--- src/rtl/fb_pkg.sv ---
// Shared types and constants for the frame-buffer scan reader: FSM states, bus widths
// and the SRAM-word-to-colour mapping.
package fb_pkg;

    localparam int unsigned ADDR_W  = 18;
    localparam int unsigned DATA_W  = 16;
    localparam int unsigned COLOR_W = 10;
    localparam int unsigned COORD_W = 10;
    localparam int unsigned NIB_W   = 4;

    // Bit positions of the 4-bit colour nibbles inside a 16-bit SRAM pixel word
    localparam int unsigned RED_LSB   = 12;
    localparam int unsigned GREEN_LSB = 8;
    localparam int unsigned BLUE_LSB  = 4;

    localparam logic [COLOR_W-1:0] COLOR_BLACK = '0;

    typedef enum logic [1:0] {
        ST_SCAN     = 2'd0,
        ST_HANDOFF  = 2'd1,
        ST_GRANT    = 2'd2,
        ST_RECLAIM  = 2'd3
    } fb_state_t;

    // Expand a 4-bit nibble to the top bits of a colour channel
    function automatic logic [COLOR_W-1:0] nibble_to_color(input logic [NIB_W-1:0] nib);
        return {nib, (COLOR_W-NIB_W)'(0)};
    endfunction

endpackage

--- src/rtl/fb_sync_edge.sv ---
// Registered falling-edge detector for an active-low sync; the pulse is one clock wide.
module fb_sync_edge (
    input  logic clk,
    input  logic rst,
    input  logic sync_n,
    output logic fall
);

    logic sync_q;

    always_ff @(posedge clk or posedge rst) begin
        if (rst) begin
            sync_q <= 1'b1;
            fall   <= 1'b0;
        end else begin
            sync_q <= sync_n;
            fall   <= sync_q & ~sync_n;
        end
    end

endmodule

--- src/rtl/fb_scan_reader.sv ---
// Frame-buffer SRAM scan reader: streams pixels to the VGA path and hands the SRAM bus
// to a writer during sync windows, reclaiming it when the window closes.
module fb_scan_reader
    import fb_pkg::*;
(
    input  logic                iCLK,
    input  logic                iRST,
    input  logic [COORD_W-1:0]  iCoord_X,
    input  logic [COORD_W-1:0]  iCoord_Y,
    input  logic                iH_SYNC_N,
    input  logic                iV_SYNC_N,
    input  logic                iWr_Req,
    input  logic                iWr_En,
    input  logic [ADDR_W-1:0]   iWr_Addr,
    input  logic [DATA_W-1:0]   iWr_Data,
    output logic                oWr_Gnt,
    output logic                oWr_Abort,
    output logic [DATA_W-1:0]   oWr_Rd_Data,
    output logic [ADDR_W-1:0]   oSRAM_ADDR,
    output logic                oSRAM_WE_N,
    output logic [DATA_W-1:0]   oSRAM_DQ,
    output logic                oSRAM_DQ_OE,
    input  logic [DATA_W-1:0]   iSRAM_DQ,
    output logic [COLOR_W-1:0]  oRed,
    output logic [COLOR_W-1:0]  oGreen,
    output logic [COLOR_W-1:0]  oBlue,
    output logic [15:0]         oFrame_Cnt
);

    fb_state_t state, next_state;

    logic               sync_window;
    logic               wr_txn;
    logic               scan_q;
    logic               rd_pending;
    logic               v_fall;
    logic [ADDR_W-1:0]  addr_d;
    logic               we_n_d;
    logic [DATA_W-1:0]  dq_d;
    logic               oe_d;
    logic               unused_bits;

    assign sync_window = ~iH_SYNC_N | ~iV_SYNC_N;
    assign wr_txn      = (state == ST_GRANT) & iWr_Req;
    assign unused_bits = ^{iCoord_X[0], iCoord_Y[0], iSRAM_DQ[BLUE_LSB-1:0]};

    always_ff @(posedge iCLK or posedge iRST) begin
        if (iRST) state <= ST_SCAN;
        else      state <= next_state;
    end

    // Writer only gets the bus if its request is up while the window is open
    always_comb begin
        next_state = state;
        case (state)
            ST_SCAN:    if (sync_window && iWr_Req) next_state = ST_HANDOFF;
            ST_HANDOFF: next_state = sync_window ? ST_GRANT : ST_RECLAIM;
            ST_GRANT:   if (!sync_window) next_state = ST_RECLAIM;
            ST_RECLAIM: next_state = ST_SCAN;
            default:    next_state = ST_SCAN;
        endcase
    end

    // Next SRAM bus value; HANDOFF/RECLAIM and idle GRANT keep the bus released
    always_comb begin
        addr_d = oSRAM_ADDR;
        we_n_d = 1'b1;
        dq_d   = oSRAM_DQ;
        oe_d   = 1'b0;
        if (state == ST_SCAN) begin
            addr_d = {iCoord_X[COORD_W-1:1], iCoord_Y[COORD_W-1:1]};
        end else if (wr_txn) begin
            addr_d = iWr_Addr;
            we_n_d = ~iWr_En;
            dq_d   = iWr_Data;
            oe_d   = iWr_En;
        end
    end

    always_ff @(posedge iCLK or posedge iRST) begin
        if (iRST) begin
            oSRAM_ADDR  <= '0;
            oSRAM_WE_N  <= 1'b1;
            oSRAM_DQ    <= '0;
            oSRAM_DQ_OE <= 1'b0;
        end else begin
            oSRAM_ADDR  <= addr_d;
            oSRAM_WE_N  <= we_n_d;
            oSRAM_DQ    <= dq_d;
            oSRAM_DQ_OE <= oe_d;
        end
    end

    // scan_q marks that the word now on iSRAM_DQ came from a scan address
    always_ff @(posedge iCLK or posedge iRST) begin
        if (iRST) begin
            scan_q <= 1'b0;
            oRed   <= COLOR_BLACK;
            oGreen <= COLOR_BLACK;
            oBlue  <= COLOR_BLACK;
        end else begin
            scan_q <= (state == ST_SCAN);
            if (state == ST_SCAN && next_state == ST_SCAN && scan_q) begin
                oRed   <= nibble_to_color(iSRAM_DQ[RED_LSB   +: NIB_W]);
                oGreen <= nibble_to_color(iSRAM_DQ[GREEN_LSB +: NIB_W]);
                oBlue  <= nibble_to_color(iSRAM_DQ[BLUE_LSB  +: NIB_W]);
            end else begin
                oRed   <= COLOR_BLACK;
                oGreen <= COLOR_BLACK;
                oBlue  <= COLOR_BLACK;
            end
        end
    end

    always_ff @(posedge iCLK or posedge iRST) begin
        if (iRST) begin
            oWr_Gnt     <= 1'b0;
            oWr_Abort   <= 1'b0;
            rd_pending  <= 1'b0;
            oWr_Rd_Data <= '0;
        end else begin
            oWr_Gnt    <= (next_state == ST_GRANT);
            oWr_Abort  <= (state == ST_GRANT) && (next_state == ST_RECLAIM) && iWr_Req;
            rd_pending <= wr_txn & ~iWr_En;
            if (rd_pending) oWr_Rd_Data <= iSRAM_DQ;
        end
    end

    fb_sync_edge u_vsync_edge (
        .clk    (iCLK),
        .rst    (iRST),
        .sync_n (iV_SYNC_N),
        .fall   (v_fall)
    );

    always_ff @(posedge iCLK or posedge iRST) begin
        if (iRST)        oFrame_Cnt <= '0;
        else if (v_fall) oFrame_Cnt <= oFrame_Cnt + 16'd1;
    end

endmodule

--- config.mk ---
export PLATFORM = asap7
export DESIGN_NAME = fb_scan_reader
export DESIGN_NICKNAME = d
export VERILOG_FILES = /design/src/rtl/fb_pkg.sv /design/src/rtl/fb_sync_edge.sv /design/src/rtl/fb_scan_reader.sv
export SDC_FILE = /design/constraint.sdc
export NUM_CORES = 1
export LEC_CHECK = 0
export BUFFER_PORTS_ARGS = -buffer_cell BUFx2_ASAP7_75t_R
export CAP_MARGIN = 40
export CORE_ASPECT_RATIO = 1.2
export CORE_MARGIN = 1.5
export CORE_UTILIZATION = 45
export CORNER = TC
export DETAILED_ROUTE_END_ITERATION = 6
export PLACE_DENSITY = 0.76
export SETUP_SLACK_MARGIN = 15.0
export SLEW_MARGIN = 20
export SYNTH_ARGS = -nofsm -noshare
export SYNTH_HDL_FRONTEND = slang
export SYNTH_SLANG_ARGS = --single-unit
export TNS_END_PERCENT = 1
--- constraint.sdc ---
# times in ps, capacitances in fF
create_clock -name iCLK -period 445 [get_ports iCLK]
set_clock_uncertainty 15 [all_clocks]
set_input_delay 111.25 -clock iCLK [delete_from_list [all_inputs] [get_ports iCLK]]
set_output_delay 111.25 -clock iCLK [all_outputs]
set_load 0.5 [all_outputs]
--- asap7_excerpts/config.mk ---
# Some lines of asap7/config.mk
# A value set with ?= is a default, which the design's own settings replace.
export DONT_USE_CELLS          = *x1p*_ASAP7* *xp*_ASAP7*
export DONT_USE_CELLS          += SDF* ICG*
export IO_PLACER_H             ?= M4
export IO_PLACER_V             ?= M5
export PLACE_DENSITY ?= 0.60
export MIN_ROUTING_LAYER       ?= M2
export MIN_CLK_ROUTING_LAYER   ?= M4
export MAX_ROUTING_LAYER       ?= M7
--- asap7_excerpts/tech.lef ---
# Some lines of asap7/lef/asap7_tech_1x_201209.lef
LAYER M1
  TYPE ROUTING ;
  DIRECTION VERTICAL ;
  PITCH 0.036 ;
  WIDTH 0.018 ;
END M1
LAYER M2
  TYPE ROUTING ;
  DIRECTION HORIZONTAL ;
  WIDTH 0.018 ;
  PITCH 0.045 0.036 ;
END M2
LAYER M3
  TYPE ROUTING ;
  DIRECTION VERTICAL ;
  PITCH 0.036 ;
  WIDTH 0.018 ;
END M3
LAYER M4
  TYPE ROUTING ;
  DIRECTION HORIZONTAL ;
  PITCH 0.048 ;
  WIDTH 0.024 ;
END M4
LAYER M5
  TYPE ROUTING ;
  DIRECTION VERTICAL ;
  PITCH 0.048 ;
  WIDTH 0.024 ;
END M5
LAYER M6
  TYPE ROUTING ;
  DIRECTION HORIZONTAL ;
  PITCH 0.064 ;
  WIDTH 0.032 ;
END M6
LAYER M7
  TYPE ROUTING ;
  DIRECTION VERTICAL ;
  PITCH 0.064 ;
  WIDTH 0.032 ;
  TYPE ROUTING ;
  DIRECTION VERTICAL ;
END M7
# Some lines of asap7/lef/asap7sc7p5t_28_R_1x_220121a.lef
SITE asap7sc7p5t
  CLASS CORE ;
  SIZE 0.054 BY 0.270 ;
END asap7sc7p5t
--- asap7_excerpts/setRC.tcl ---
# Some lines of asap7/setRC.tcl
# kohm/um and fF/um, for estimates until the routed wires are extracted.
set_layer_rc -layer M2 -resistance 4.62311E-02 -capacitance 1.84542E-01
set_layer_rc -layer M3 -resistance 3.63251E-02 -capacitance 1.53955E-01
set_layer_rc -layer M4 -resistance 2.03083E-02 -capacitance 1.89434E-01
set_layer_rc -layer M5 -resistance 1.93005E-02 -capacitance 1.71593E-01
set_layer_rc -layer M6 -resistance 1.18619E-02 -capacitance 1.76146E-01
set_layer_rc -layer M7 -resistance 1.25311E-02 -capacitance 1.47030E-01
set_wire_rc -signal -resistance 3.23151E-02 -capacitance 1.73323E-01
set_wire_rc -clock -resistance 5.13971E-02 -capacitance 1.44549E-01
--- asap7_excerpts/cells.lib ---
/* Excerpt of the cell library that the flow read, with its values unchanged. It holds, for a
   selection of cell families, the type with the most instances after synthesis of the first run.
   Some cells of the worst setup path after layout of the first run are included. Some of that
   path's arcs have their delay table, with only the index points near the path's slews and loads.
   Where several tables fit an arc's edges, the slowest sets its delay; tables that set no delay on
   this path are left out. Units and nominal conditions, the same in each file, are given once.
   Other cells, attributes and tables are omitted. */
/* asap7/lib/NLDM/asap7sc7p5t_INVBUF_RVT_TT_nldm_220122.lib.gz */
library (asap7sc7p5t_INVBUF_RVT_TT_nldm_211120) {
  delay_model : table_lookup;
  capacitive_load_unit (1,ff);
  leakage_power_unit : "1pW";
  time_unit : "1ps";
  voltage_unit : "1V";
  input_threshold_pct_fall : 50;
  input_threshold_pct_rise : 50;
  nom_temperature : 25;
  nom_voltage : 0.7;
  output_threshold_pct_fall : 50;
  output_threshold_pct_rise : 50;
  slew_lower_threshold_pct_fall : 10;
  slew_lower_threshold_pct_rise : 10;
  slew_upper_threshold_pct_fall : 90;
  slew_upper_threshold_pct_rise : 90;
  operating_conditions (PVT_0P7V_25C) {
    process : 1;
    temperature : 25;
    voltage : 0.7;
  }
  cell (INVx1_ASAP7_75t_R) {
    area : 0.04374;
    leakage_power () {
      value : 51.1588;
    }
    pin (Y) {
      direction : output;
      function : "!A";
    }
    pin (A) {
      direction : input;
      capacitance : 0.619928;
    }
  }
}
/* asap7/lib/NLDM/asap7sc7p5t_SEQ_RVT_TT_nldm_220123.lib */
library (asap7sc7p5t_SEQ_RVT_TT_nldm_220123) {
  lu_table_template (delay_template_7x7) {
    variable_1 : input_net_transition;
    variable_2 : total_output_net_capacitance;
  }
  cell (DFFASRHQNx1_ASAP7_75t_R) {
    area : 0.37908;
    leakage_power () {
      value : 288.555;
    }
    pin (QN) {
      direction : output;
      function : "IQN";
      timing () {
        related_pin : "CLK";
        timing_sense : non_unate;
        timing_type : rising_edge;
        cell_fall (delay_template_7x7) {
          index_1 ("10, 20, 40");
          index_2 ("2.88, 5.76");
          values ( \
            "68.9454, 82.3745", \
            "72.3062, 85.7377", \
            "77.9739, 91.4094" \
          );
        }
      }
    }
    pin (CLK) {
      direction : input;
      capacitance : 0.462899;
    }
    pin (D) {
      direction : input;
      capacitance : 0.561679;
    }
    pin (RESETN) {
      direction : input;
      capacitance : 0.73979;
    }
    pin (SETN) {
      direction : input;
      capacitance : 1.07945;
    }
    ff (IQN,IQNN) {
      clear : "!SETN";
      clocked_on : "CLK";
      next_state : "!D";
      preset : "!RESETN";
    }
  }
}
/* asap7/lib/NLDM/asap7sc7p5t_SIMPLE_RVT_TT_nldm_211120.lib.gz */
library (asap7sc7p5t_SIMPLE_RVT_TT_nldm_211120) {
  lu_table_template (delay_template_7x7_x1) {
    variable_1 : input_net_transition;
    variable_2 : total_output_net_capacitance;
  }
  cell (AND2x2_ASAP7_75t_R) {
    area : 0.08748;
    leakage_power () {
      value : 149.786;
    }
    pin (Y) {
      direction : output;
      function : "(A * B)";
    }
    pin (A) {
      direction : input;
      capacitance : 0.483326;
    }
    pin (B) {
      direction : input;
      capacitance : 0.526322;
    }
  }
  cell (OR4x1_ASAP7_75t_R) {
    area : 0.10206;
    pin (Y) {
      direction : output;
      function : "(A) + (B) + (C) + (D)";
      timing () {
        related_pin : "C";
        timing_sense : positive_unate;
        timing_type : combinational;
        cell_fall (delay_template_7x7_x1) {
          index_1 ("40, 80, 160");
          index_2 ("0.72, 1.44, 2.88");
          values ( \
            "42.902, 46.9748, 53.553", \
            "48.9047, 53.1594, 59.9944", \
            "57.799, 62.252, 69.3914" \
          );
        }
      }
    }
    pin (A) {
      direction : input;
      capacitance : 0.596175;
    }
    pin (B) {
      direction : input;
      capacitance : 0.551855;
    }
    pin (C) {
      direction : input;
      capacitance : 0.547777;
    }
    pin (D) {
      direction : input;
      capacitance : 0.567232;
    }
  }
  cell (OR4x2_ASAP7_75t_R) {
    area : 0.11664;
    pin (Y) {
      direction : output;
      function : "(A) + (B) + (C) + (D)";
      timing () {
        related_pin : "B";
        timing_sense : positive_unate;
        timing_type : combinational;
        cell_fall (delay_template_7x7_x1) {
          index_1 ("40, 80, 160");
          index_2 ("2.88, 5.76");
          values ( \
            "55.7372, 63.1759", \
            "64.3237, 71.7995", \
            "77.8764, 85.657" \
          );
        }
      }
    }
    pin (A) {
      direction : input;
      capacitance : 0.594252;
    }
    pin (B) {
      direction : input;
      capacitance : 0.551577;
    }
    pin (C) {
      direction : input;
      capacitance : 0.548324;
    }
    pin (D) {
      direction : input;
      capacitance : 0.565738;
    }
  }
  cell (OR5x1_ASAP7_75t_R) {
    area : 0.11664;
    pin (Y) {
      direction : output;
      function : "(A) + (B) + (C) + (D) + (E)";
      timing () {
        related_pin : "E";
        timing_sense : positive_unate;
        timing_type : combinational;
        cell_fall (delay_template_7x7_x1) {
          index_1 ("20, 40, 80");
          index_2 ("5.76, 11.52");
          values ( \
            "72.0801, 92.6114", \
            "75.3126, 95.836", \
            "80.4544, 101.062" \
          );
        }
      }
    }
    pin (A) {
      direction : input;
      capacitance : 0.516661;
    }
    pin (B) {
      direction : input;
      capacitance : 0.469667;
    }
    pin (C) {
      direction : input;
      capacitance : 0.468006;
    }
    pin (D) {
      direction : input;
      capacitance : 0.468636;
    }
    pin (E) {
      direction : input;
      capacitance : 0.505944;
    }
  }
  cell (XNOR2x1_ASAP7_75t_R) {
    area : 0.17496;
    pin (Y) {
      direction : output;
      function : "(A * B) + (!A * !B)";
      timing () {
        related_pin : "B";
        timing_sense : negative_unate;
        timing_type : combinational;
        when : "!A";
        cell_rise (delay_template_7x7_x1) {
          index_1 ("10, 20, 40");
          index_2 ("0.72, 1.44");
          values ( \
            "11.5028, 14.4283", \
            "13.9732, 17.0987", \
            "17.5456, 21.2578" \
          );
        }
      }
    }
    pin (A) {
      direction : input;
      capacitance : 1.51956;
    }
    pin (B) {
      direction : input;
      capacitance : 1.51635;
    }
  }
}
Yosys cells after proc, flatten, opt, wreduce, memory -nomap -nowiden
Index checks and enable logic that the tools add are counted.
{"block": "word_totals", "elab_cells": 52, "input_bits": 76, "ff_bits": 106, "output_inout_bits": 100}
{"block": "op_classes", "n_addsub": 1, "mux": 13, "n_reduce_logical": 9, "n_eq_ne": 5, "bitwise_logic": 8}
{"op": "18-bit 2-to-1 mux", "n": 2}
{"op": "10-bit 2-to-1 mux", "n": 3}
{"op": "16-bit by 1-bit adder with 16-bit output (second input constant)", "n": 1}
{"op": "2-bit equality test (second input constant)", "n": 4}
{"op": "2-bit one-hot mux with 4 select lines", "n": 1}
{"op": "1-bit logical AND", "n": 5}
{"op": "1-bit 2-to-1 mux", "n": 5}
{"op": "2-bit zero test", "n": 2}
{"op": "2-bit 2-to-1 mux", "n": 2}
{"op": "1-bit NOT", "n": 4}
{"op": "1-bit bitwise AND", "n": 3}
{"op": "2-bit by 1-bit equality test with 1-bit output (second input constant)", "n": 1}
{"op": "2-bit AND reduction", "n": 1}
{"op": "2-bit nonzero test", "n": 1}
{"op": "1-bit OR", "n": 1}

Depth between registers and ports, before layout
Gate-level depths: netlist of the first run.
{"block": "logic_depth", "depth_word": 9, "depth_mapped": 5, "depth_no_buf": 4}

By module
A second synthesis of the first run with hierarchy kept.
{"block": "unflattened", "cells_unflattened": 403, "hier_area_um2": 59.486}
{"module": "fb_scan_reader", "cells_per_inst": 397, "n_inst": 1, "area_per_inst_um2": 58.422, "seq_area_each_um2": 32.601}
{"module": "fb_sync_edge", "cells_per_inst": 6, "n_inst": 1, "area_per_inst_um2": 1.064, "seq_area_each_um2": 0.758}

Worst setup path after synthesis of the first run
OpenSTA, ideal clock, no wires.
{"block": "synth_path", "kind": "reg2reg", "startpoint": "register oFrame_Cnt[0]", "endpoint": "register oFrame_Cnt[10]", "slack_ps": 148.6, "path_stages_with_launch": 6, "t_required_ps": 405.8, "t_arrival_ps": 257.2, "path_buffers": 1, "synth_period_minus_slack_ps": 296.4, "setup_time_ps": 24.2, "cell_sequence": "DFFASRHQNx1 -> OR4x2 -> OR5x1 -> BUFx6f -> OR4x1 -> XNOR2x1"}
{"block": "synth_via", "elab_chain_cells": 1}
{"element": "start, declared", "line": "fb_scan_reader.sv:27", "source": "output logic [15:0] oFrame_Cnt"}
{"element": "start signal, assigned", "line": "fb_scan_reader.sv:138", "source": "else if (v_fall) oFrame_Cnt <= oFrame_Cnt + 16'd1;"}
{"element": "16-bit by 1-bit adder with 16-bit output", "line": "fb_scan_reader.sv:138"}
Every way passes these cells.
A chain may end at the register's enable or synchronous reset.

Final worst setup path of the first run
{"block": "layout_path", "startpoint": "register oFrame_Cnt[0]", "endpoint": "register oFrame_Cnt[13]"}
Same word-level chain as after synthesis.

The excerpt's cells in the synthesized netlist of the first run
{"cell_type": "DFFASRHQNx1", "n": 88, "total_area_um2": 33.359}
{"cell_type": "INVx1", "n": 87, "total_area_um2": 3.805}
{"cell_type": "AND2x2", "n": 36, "total_area_um2": 3.149}
{"cell_type": "XNOR2x1", "n": 5, "total_area_um2": 0.875}
{"cell_type": "OR4x1", "n": 4, "total_area_um2": 0.408}
{"cell_type": "OR4x2", "n": 1, "total_area_um2": 0.117}
{"cell_type": "OR5x1", "n": 1, "total_area_um2": 0.117}
{"cell_type": "types not in the excerpt (18)", "n": 166, "total_area_um2": 16.111}
{"cell_type": "all cells", "n": 388, "total_area_um2": 57.941}

Worst setup path after layout of the first run, arc by arc
Extracted parasitics: loads include the wires, and delays are computed at the effective capacitance, not at the whole load.
{"block": "layout_launch", "kind": "reg2reg", "launch_clock_arrival_ps": 62.7}
{"cell_type": "DFFASRHQNx1", "arc": "CLK to QN", "edges": "rise to fall", "input_wire_delay_ps": 0.0, "in_slew_ps": 24.7, "load_fF": 4.19, "cell_delay_ps": 79.5, "t_out_ps": 142.2}
{"cell_type": "OR4x2", "arc": "B to Y", "edges": "fall to fall", "input_wire_delay_ps": 0.6, "in_slew_ps": 48.8, "load_fF": 3.41, "cell_delay_ps": 58.9, "t_out_ps": 201.7}
{"cell_type": "OR5x1", "arc": "E to Y", "edges": "fall to fall", "input_wire_delay_ps": 0.4, "in_slew_ps": 25.1, "load_fF": 7.95, "cell_delay_ps": 79.8, "t_out_ps": 281.9}
{"cell_type": "OR4x1", "arc": "C to Y", "edges": "fall to fall", "input_wire_delay_ps": 1.7, "in_slew_ps": 68.9, "load_fF": 1.59, "cell_delay_ps": 52.1, "t_out_ps": 335.7}
{"cell_type": "XNOR2x1", "arc": "B to Y", "edges": "fall to rise", "input_wire_delay_ps": 0.1, "in_slew_ps": 21.3, "load_fF": 0.74, "cell_delay_ps": 14.3, "t_out_ps": 350.1}
{"block": "layout_capture", "t_arrival_ps": 350.1, "t_required_ps": 475.5, "slack_ps": 125.4}

==> metrics.yaml, run 1 <==
outcome:
  status: "finished clean"
detailed_routing:
  via_per_inst: 5.647
  drtPass1Iterations: 3
  postRouteAntennaNets: 0
  vias: 4083
  wirelength_um: 1229
  wl_per_cell_um: 1.700
  initialDrtViolationCount: 74
  drc_errors: 0
floorplanning:
  start_util_pct: 46.24
  dieArea_um2: 206.1
  row_count: 45
  die_w_um: 13.36
  coreArea_um2: 125.3
  die_h_um: 15.43
  io_pins: 176
sta:
  finalSetupViolations: 0
  rsz0062_at_grt: "false"
  max_freq_mhz: 3129
  relSlewSlack_pct: 51.70
  finalCritPeriodShare_pct: 71.82
  finalSetupTns_ps: 0
  hold_viol_final: 0
  worstMarginPinSlew_ps: 154.6
  fin_crit_ps: 319.6
  slew_viol_final: 0
global_routing:
  grt_pass1_vias: 3911
  grt_pass1_wl_um: 1962
  track_usage_pct: 7.339
  grt-ovfl-total: 0
  grt_max_degree: 49
power:
  vdd_drop_max_uv: 3722
  p_leak_uw: 0.05045
  power_uw: 927.0
  p_per_area_mw_per_mm2: 12160
synth:
  yosys_warnings: 1
  ys_ff_latch: 88
  ys_top_cells_by_count: "DFFASRHQNx1, INVx1, AND2x2"
  async_flop_share_pct: 100.0
  synthDistinctLibCells: 25
  syn_avg_cell_area_um2: 0.1493
  synthFlopType: "DFFASRHQNx1"
  synth_top_area_share_pct: 57.57
  ys_seq_area_share_pct: 57.57
  syn_inst: 388
  yosysTopAreaCell: "DFFASRHQNx1"
  synth.most_common_cell: "DFFASRHQNx1"
  synth_area_leaders: "DFFASRHQNx1, INVx1, OA21x2, AND2x2, AO21x1"
  synth_area_um2: 57.94
cts:
  cts_tree: "done"
  cts_made_buffers: 9
  ctsHtreeMaxLevel: 3
  cts_root_buf: "BUFx4"
  clock_path_buffers: 2
  clk-insertion-delay-late_ps: 64
  ctsHoldBuffers: 0
  clk_pin_slew_worst_paths_ps: 25
  cts_setup_buffers: 0
  postCtsResizedCells: 0
  clock_sinks: 88
final_layout:
  num-fill-cells: 677
  nNetsFinal: 705
  drive_above_1_share_pct: 42.97
  syn_to_final_growth_pct: 31.58
  diodes: 0
  fin_area_um2: 76.24
min_path:
  hp-class: "input pin to flip-flop"
setup_path:
  end_kind: "flip-flop"
  worstReg2RegEnd: "oFrame_Cnt[13]"
  worstReg2RegStart: "oFrame_Cnt[0]"
  rrSetupSlack_ps: 125
  critical_path.max_fanout: 9
  start_kind: "flip-flop"
  crit_start: "oFrame_Cnt[0]"
  crit_type: "flip-flop to flip-flop"
  cp_data_required_time_ps: 476
  worstPathArrival_ps: 350
  crit_path_end: "oFrame_Cnt[13]"
  rr_worst_depth: 4
placed_design:
  portBuffers: 155
  globalplace.congestion: 0.5262
  placed_area_um2: 74.40
  hpwl_um: 994.1
job:
  maxCapViolCount: 0
==> cells by family after synthesis <==
kind of cell    Yosys count  share of synthesized area [%]
other cells               2                         0.1510
compound gates           92                          16.41
simple gates             72                          11.32
xor+xnor                 12                          3.447
flops                    88                          57.57
buf+inv                 122                          11.10
==> worst max-delay path, cell delays in order, from the launching register on <==
cell and delay (ps):
DFFASRHQNx1 79, OR4x2 59, OR5x1 80, OR4x1 52, XNOR2x1 14
==> through the flow <==
step | hold WS (ps) | util [%] | setup WS, ps | std cells
after CTS | 35.03 | 60.84 | 126.0 | 723
after global routing | 31.74 | 60.84 | 117.1 | 723
final | 36.52 | 60.84 | 125.4 | 723
after detailed placement | 38.81 | 59.37 | 94.29 | 708
after global placement | 38.75 | 59.37 | 98.49 | 708
after floorplan | 37.30 | - | 148.6 | 492
==> how the worst min path moves through the flow <==
| stage | to | cells after the start | slack (ps) | from |
|---|---|---|---|---|
| after floorplan | u_vsync_edge.fall | 1 | 37 | u_vsync_edge.sync_q |
| after global placement | u_vsync_edge.fall | 1 | 39 | u_vsync_edge.sync_q |
| after detailed placement | u_vsync_edge.fall | 1 | 39 | u_vsync_edge.sync_q |
| after CTS | u_vsync_edge.sync_q | 1 | 35 | iV_SYNC_N |
| after global routing | u_vsync_edge.sync_q | 1 | 32 | iV_SYNC_N |
| final | u_vsync_edge.sync_q | 1 | 37 | iV_SYNC_N |
==> power by group <==
group / switching, uW / leakage (uW) / internal, uW
sequential: 33.8 / 0.0149 / 333
combinational: 176 / 0.0332 / 237
clock: 72.9 / 0.00234 / 73.4
total: 283 / 0.0505 / 644
==> sequential cells by signal (all words and copies together) (netlist names) <==
register / flops
oBlue: 4
oFrame_Cnt: 16
oGreen: 4
oRed: 4
oSRAM_ADDR: 18
oSRAM_DQ: 16
oSRAM_DQ_OE: 1
oSRAM_WE_N: 1
oWr_Abort: 1
oWr_Gnt: 1
oWr_Rd_Data: 16
rd_pending: 1
scan_q: 1
state: 2
u_vsync_edge.fall: 1
u_vsync_edge.sync_q: 1
==> cells in the final DEF (no fill, tap or decap), types with 9 or more instances in the layout <==
cell,synthesis,layout
TIELOx1,1,18
AO21x1,34,34
INVx1,87,86
AND2x2,36,36
DFFASRHQNx1,88,88
BUFx4,0,9
TIEHIx1,1,88
AO22x1,18,18
OR2x2,17,17
BUFx2,34,156
OA21x2,34,34
==> metal layers <==
layer / vias to the layer above / global-route usage (%) / wire [um]
M1: 1545 / - / -
M2: 2134 / 15.03 / 432
M3: 294 / 13.59 / 554
M4: 110 / 3.463 / 137
M5: 0 / 4.266 / 105
M6: 0 / 0 / 0
M7: - / 0 / 0
==> final cells by class <==
type | instances | area, um2 | area share (%)
Tap cell | 90 | 2.624 | 3.442
Tie cell | 106 | 4.636 | 6.081
Clock buffer | 14 | 1.750 | 2.295
Timing Repair Buffer | 161 | 11.88 | 15.59
Clock inverter | 1 | 0.08748 | 0.1147
Multi-Input combinational cell | 176 | 18.06 | 23.69
Inverter | 87 | 3.835 | 5.030
Sequential cell | 88 | 33.36 | 43.76
Note: power is estimated with default switching activity, not from simulation.
==> run 2, diff against run 1 <==
CORE_UTILIZATION = 50   (was 45)
PLACE_DENSITY = 0.8   (was 0.76)
clock period = 300 ps   (was 445 ps; I/O delays follow)
==> metrics.yaml, run 2 (synthesis results as in run 1) <==
floorplanning:
  die_h_um: 14.79  # -4.1%
  start_util_pct: 51.06  # +4.8 points
  row_count: 43  # -4.4%
  io_pins: 176  # unchanged
  dieArea_um2: 189.7  # -8.0%
  die_w_um: 12.83  # -4.0%
  coreArea_um2: 113.5  # -9.4%
outcome:
  status: "finished clean"
setup_path:
  cp_data_required_time_ps: 331  # -145 ps
  slowest_stage: "OR5x2"
  start_kind: "flip-flop"
  crit_buf_inv: 0  # unchanged
  crit_chain: "OR4x2, OR5x2, OR4x1, XNOR2x1"
  crit_type: "flip-flop to flip-flop"
  worstPathArrival_ps: 310  # -41 ps
  critPathMaxStageDelay_ps: 71  # -9 ps
  cp_top_family: "simple AND/OR/NAND/NOR gates"
  critical_path.max_fanout: 7  # -2
  end_kind: "flip-flop"
detailed_routing:
  postRouteAntennaNets: 0  # unchanged
  vias: 4262  # +4.4%
  drtPass1Iterations: 4  # +1
  initialDrtViolationCount: 92  # +24%
  drc_errors: 0  # unchanged
  wirelength_um: 1295  # +5.4%
  wl_per_cell_um: 1.762  # +3.6%
  via_per_inst: 5.799  # +2.7%
cts:
  clock_path_buffers: 2  # unchanged
  ctsHtreeMaxLevel: 3  # unchanged
  clk_pin_slew_worst_paths_ps: 23  # -2 ps
  clk-insertion-delay-late_ps: 63  # about the same
  cts_made_buffers: 9  # unchanged
  cts_root_buf: "BUFx4"
  clock_sinks: 88  # unchanged
  cts_tree: "done"
sta:
  relSlewSlack_pct: 66.00  # +14 points
  hold_ws_ps: 6.643  # -29.88 ps
  finalSetupViolations: 0  # unchanged
  slew_viol_final: 0  # unchanged
  rsz0062_at_grt: "true"
  worstMarginPinSlew_ps: 108.8  # -45.78 ps
  finalCritPeriodShare_pct: 92.92  # +21 points
  final.setup.worst_slack_ps: 21.25  # -104.1 ps
  hold_viol_final: 0  # unchanged
  max_freq_mhz: 3587  # +15%
  fin_crit_ps: 278.7  # -40.85 ps
placed_design:
  placed_area_um2: 75.32  # +1.2%
  globalplace.congestion: 0.5599  # +6.4%
  portBuffers: 155  # unchanged
  dp_slack_ps: -0.5255  # -94.81 ps
  hpwl_um: 1044  # +5.0%
final_layout:
  most-common-layout-cells: "BUFx2, DFFASRHQNx1, TIEHIx1, INVx1, AND2x2"
  nNetsFinal: 723  # +2.6%
  num-fill-cells: 603  # -11%
  drive_above_1_share_pct: 44.53  # +1.6 points
  diodes: 0  # unchanged
  syn_to_final_growth_pct: 33.52
  fin_area_um2: 77.36  # +1.5%
  final_common_cell: "BUFx2"
  regMostFlops: "oSRAM_ADDR"
  largest_reg_flops: 18  # unchanged
min_path:
  hp-class: "input pin to asynchronous set/reset pin"
global_routing:
  track_usage_pct: 8.368  # +1.0 points
  grt-ovfl-total: 0  # unchanged
  grt_pass1_vias: 4091  # +4.6%
  grt_pass1_wl_um: 2018  # +2.9%
  grt_max_degree: 30  # -39%
job:
  maxCapViolCount: 0  # unchanged
power:
  power_uw: 1372  # +48%
  p_leak_uw: 0.05267  # +4.4%
  vdd_drop_max_uv: 8387  # +130%
  p_per_area_mw_per_mm2: 17740  # +46%
-- run 2: worst register-to-register path, stage delays in order, from the launching register on --
cell and delay (ps):
DFFASRHQNx1 63, OR4x2 50, OR5x2 71, OR4x1 48
XNOR2x1 15
-- run 2: final cells by class --
cell class | count | area (um2) | share of cell area [%]
sequential | 88 | 33.36 | 43.12
multi-input combinational | 176 | 18.08 | 23.37
timing repair buffer | 179 | 13.49 | 17.43
tie | 106 | 4.636 | 5.993
inverter | 87 | 3.820 | 4.938
tap | 86 | 2.508 | 3.242
clock buffer | 13 | 1.473 | 1.904
-- run 2: what timing repair did --
action,in CTS,in global routing
setup buffers,3,1
pin swaps,2,2
endpoints found under the setup margin,8,7
resized for setup,1,0
endpoints found under the hold margin,1,1
hold buffers,1,1
-- run 2: report_power, final --
part	total (uW)	leakage (uW)	internal (uW)	switching [uW]
Sequential	544	0.0149	495	49.3
Combinational	636	0.0360	365	271
Clock	192	0.00182	88.5	103
-- run 2: metal layers --
layer / up-vias / wire length, um / track usage, %
M6: 0 / 0 / 0
M5: 0 / 87 / 3.120
M7: - / 0 / 0
M3: 362 / 571 / 15.47
M4: 90 / 202 / 6.111
M1: 1580 / - / -
M2: 2230 / 433 / 16.81
-- run 2: final timing paths --
path                                     startpoint  slack, ps                 to  cells past startpoint
worst max-delay path                  oFrame_Cnt[1]         21     oFrame_Cnt[10]                      4
worst min-delay path                           iRST          7     oWr_Rd_Data[7]                      2
worst max register to register        oFrame_Cnt[1]         21     oFrame_Cnt[10]                      4
worst min register to register  u_vsync_edge.sync_q         35  u_vsync_edge.fall                      1
max in group asynchronous                      iRST        173     oFrame_Cnt[13]                      3
min in group iCLK                       iSRAM_DQ[3]         14     oWr_Rd_Data[3]                      2
-- run 2: metrics by stage --
stage | std cells | utilization, % | TNS [ps]
6_report | 735 | 68.17 | 0
5_1_grt | 735 | 68.17 | 0
4_1_cts | 733 | 68.03 | 0
3_5_place_dp | 716 | 66.38 | -0.5255
3_3_place_gp | 716 | 66.38 | 0
2_1_floorplan | 492 | - | 0
==> run 3, diff against run 2 <==
CORE_UTILIZATION = 54   (was 50)
PLACE_DENSITY = 0.86   (was 0.8)
clock period = 325 ps   (was 300 ps; I/O delays follow)
==> metrics.yaml, run 3 (synthesis results as in run 1) <==
cts:
  cts_made_buffers: 9  # unchanged
  cts_root_buf: "BUFx4"
  cts_tree: "done"
  clk-insertion-delay-late_ps: 64  # about the same
  ctsHoldBuffers: 0  # -1
  cts_setup_buffers: 0  # -3
  postCtsResizedCells: 0  # -1
  clock_path_buffers: 2  # unchanged
  clk_pin_slew_worst_paths_ps: 25  # +2 ps
  ctsHtreeMaxLevel: 3  # unchanged
  clock_sinks: 88  # unchanged
detailed_routing:
  wl_per_cell_um: 1.701  # -3.4%
  drtPass1Iterations: 4  # unchanged
  postRouteAntennaNets: 0  # unchanged
  vias: 4089  # -4.1%
  via_per_inst: 5.656  # -2.5%
  drc_errors: 0  # unchanged
  initialDrtViolationCount: 126  # +37%
  wirelength_um: 1230  # -5.0%
min_path:
  hp-class: "input pin to flip-flop"
  min_delay_path_depth: 1
  hp-start: "iV_SYNC_N"
  hold-path-endpoint: "u_vsync_edge.sync_q"
setup_path:
  rr_worst_depth: 4  # unchanged
  worstReg2RegEnd: "oFrame_Cnt[10]"
  worstReg2RegStart: "oFrame_Cnt[2]"
  critical_path.max_fanout: 9  # +2
  cp_data_required_time_ps: 356  # +26 ps
  worstPathArrival_ps: 330  # +21 ps
  start_kind: "flip-flop"
  crit_type: "flip-flop to flip-flop"
  end_kind: "flip-flop"
  rrSetupSlack_ps: 26  # +5 ps
sta:
  worstMarginPinSlew_ps: 124.2  # +15.37 ps
  max_freq_mhz: 3344  # -6.8%
  finalSetupViolations: 0  # unchanged
  fin_crit_ps: 299.0  # +20.30 ps
  relSlewSlack_pct: 61.20  # -4.8 points
  hold_viol_final: 0  # unchanged
  finalCritPeriodShare_pct: 92.01  # -0.90 points
  slew_viol_final: 0  # unchanged
  finalSetupTns_ps: 0  # unchanged
  rsz0062_at_grt: "false"
power:
  vdd_drop_max_uv: 6980  # -17%
  p_per_area_mw_per_mm2: 16670  # -6.0%
  p_leak_uw: 0.05134  # -2.5%
global_routing:
  grt_pass1_wl_um: 1970  # -2.4%
  grt_max_degree: 38  # +27%
  grt-ovfl-total: 0  # unchanged
  grt_pass1_vias: 4007  # -2.1%
  track_usage_pct: 8.474  # +0.11 points
job:
  maxCapViolCount: 0  # unchanged
placed_design:
  portBuffers: 155  # unchanged
  globalplace.congestion: 0.5498  # -1.8%
  placed_area_um2: 74.84  # -0.64%
  hpwl_um: 1005  # -3.8%
  dpl.cell_count: 707  # -1.3%
final_layout:
  final_common_cell: "BUFx2"
  largest_reg_flops: 18  # unchanged
  drive_above_1_share_pct: 43.68  # -0.85 points
  nNetsFinal: 712  # -1.5%
  diodes: 0  # unchanged
  most-common-layout-cells: "BUFx2, DFFASRHQNx1, TIEHIx1, INVx1, AND2x2"
  num-fill-cells: 521  # -14%
  layout.cells.non_filler: 723  # -1.6%
  regMostFlops: "oSRAM_ADDR"
  syn_to_final_growth_pct: 32.33
  fin_area_um2: 76.68  # -0.89%
floorplanning:
  io_pins: 176  # unchanged
  die_w_um: 12.46  # -2.9%
  row_count: 41  # -4.7%
  dieArea_um2: 178.7  # -5.8%
  die_h_um: 14.35  # -3.0%
  coreArea_um2: 104.0  # -8.3%
  start_util_pct: 55.71  # +4.6 points
outcome:
  status: "finished clean"
run 3: critical path: stages, from the launching register on:
cell and delay (ps):
DFFASRHQNx1 65, OR4x2 56, OR5x1 79, OR4x1 51, XNOR2x1 14
run 3: layout make-up:
| cell class | instances | area (um2) | share of cell area [%] |
|---|---|---|---|
| repair buffers | 168 | 12.55 | 16.37 |
| well taps | 82 | 2.391 | 3.118 |
| tie cells | 106 | 4.636 | 6.047 |
| inverters | 87 | 3.835 | 5.001 |
| clock inverters | 3 | 0.2624 | 0.3423 |
| clock buffers | 13 | 1.575 | 2.054 |
| flip-flops and latches | 88 | 33.36 | 43.51 |
| multi-input cells | 176 | 18.06 | 23.56 |
run 3: per-stage QoR:
step | total power [uW] | utilization (%) | hold WS (ps) | setup slack (ps)
2_1_floorplan | 906.5 | - | 37.30 | 28.61
3_3_place_gp | 1081 | 71.95 | 38.92 | 30.59
3_5_place_dp | 1091 | 71.95 | 38.71 | 24.81
4_1_cts | 1286 | 73.72 | 6.885 | 25.79
5_1_grt | 1330 | 73.72 | 4.463 | 16.09
6_report | 1279 | 73.72 | 7.407 | 25.95
run 3: where the power goes:
group          internal (uW)  switching (uW)  total (uW)
combinational            332             239         571
sequential               456            51.9         508
clock                   93.4             105         199
run 3: metal layers:
metal	GRT usage (%)	routed length [um]	vias up
M7	0	0	-
M6	0	0	0
M5	4.541	97	0
M4	4.150	160	103
M3	16.01	563	304
M2	17.45	409	2124
M1	-	-	1558
run 3: worst max path at each step:
stage,start,to
2_1_floorplan,oFrame_Cnt[0],oFrame_Cnt[10]
3_3_place_gp,oFrame_Cnt[2],oFrame_Cnt[13]
3_5_place_dp,oFrame_Cnt[2],oFrame_Cnt[13]
4_1_cts,oFrame_Cnt[2],oFrame_Cnt[10]
5_1_grt,oFrame_Cnt[2],oFrame_Cnt[10]
6_report,oFrame_Cnt[2],oFrame_Cnt[10]
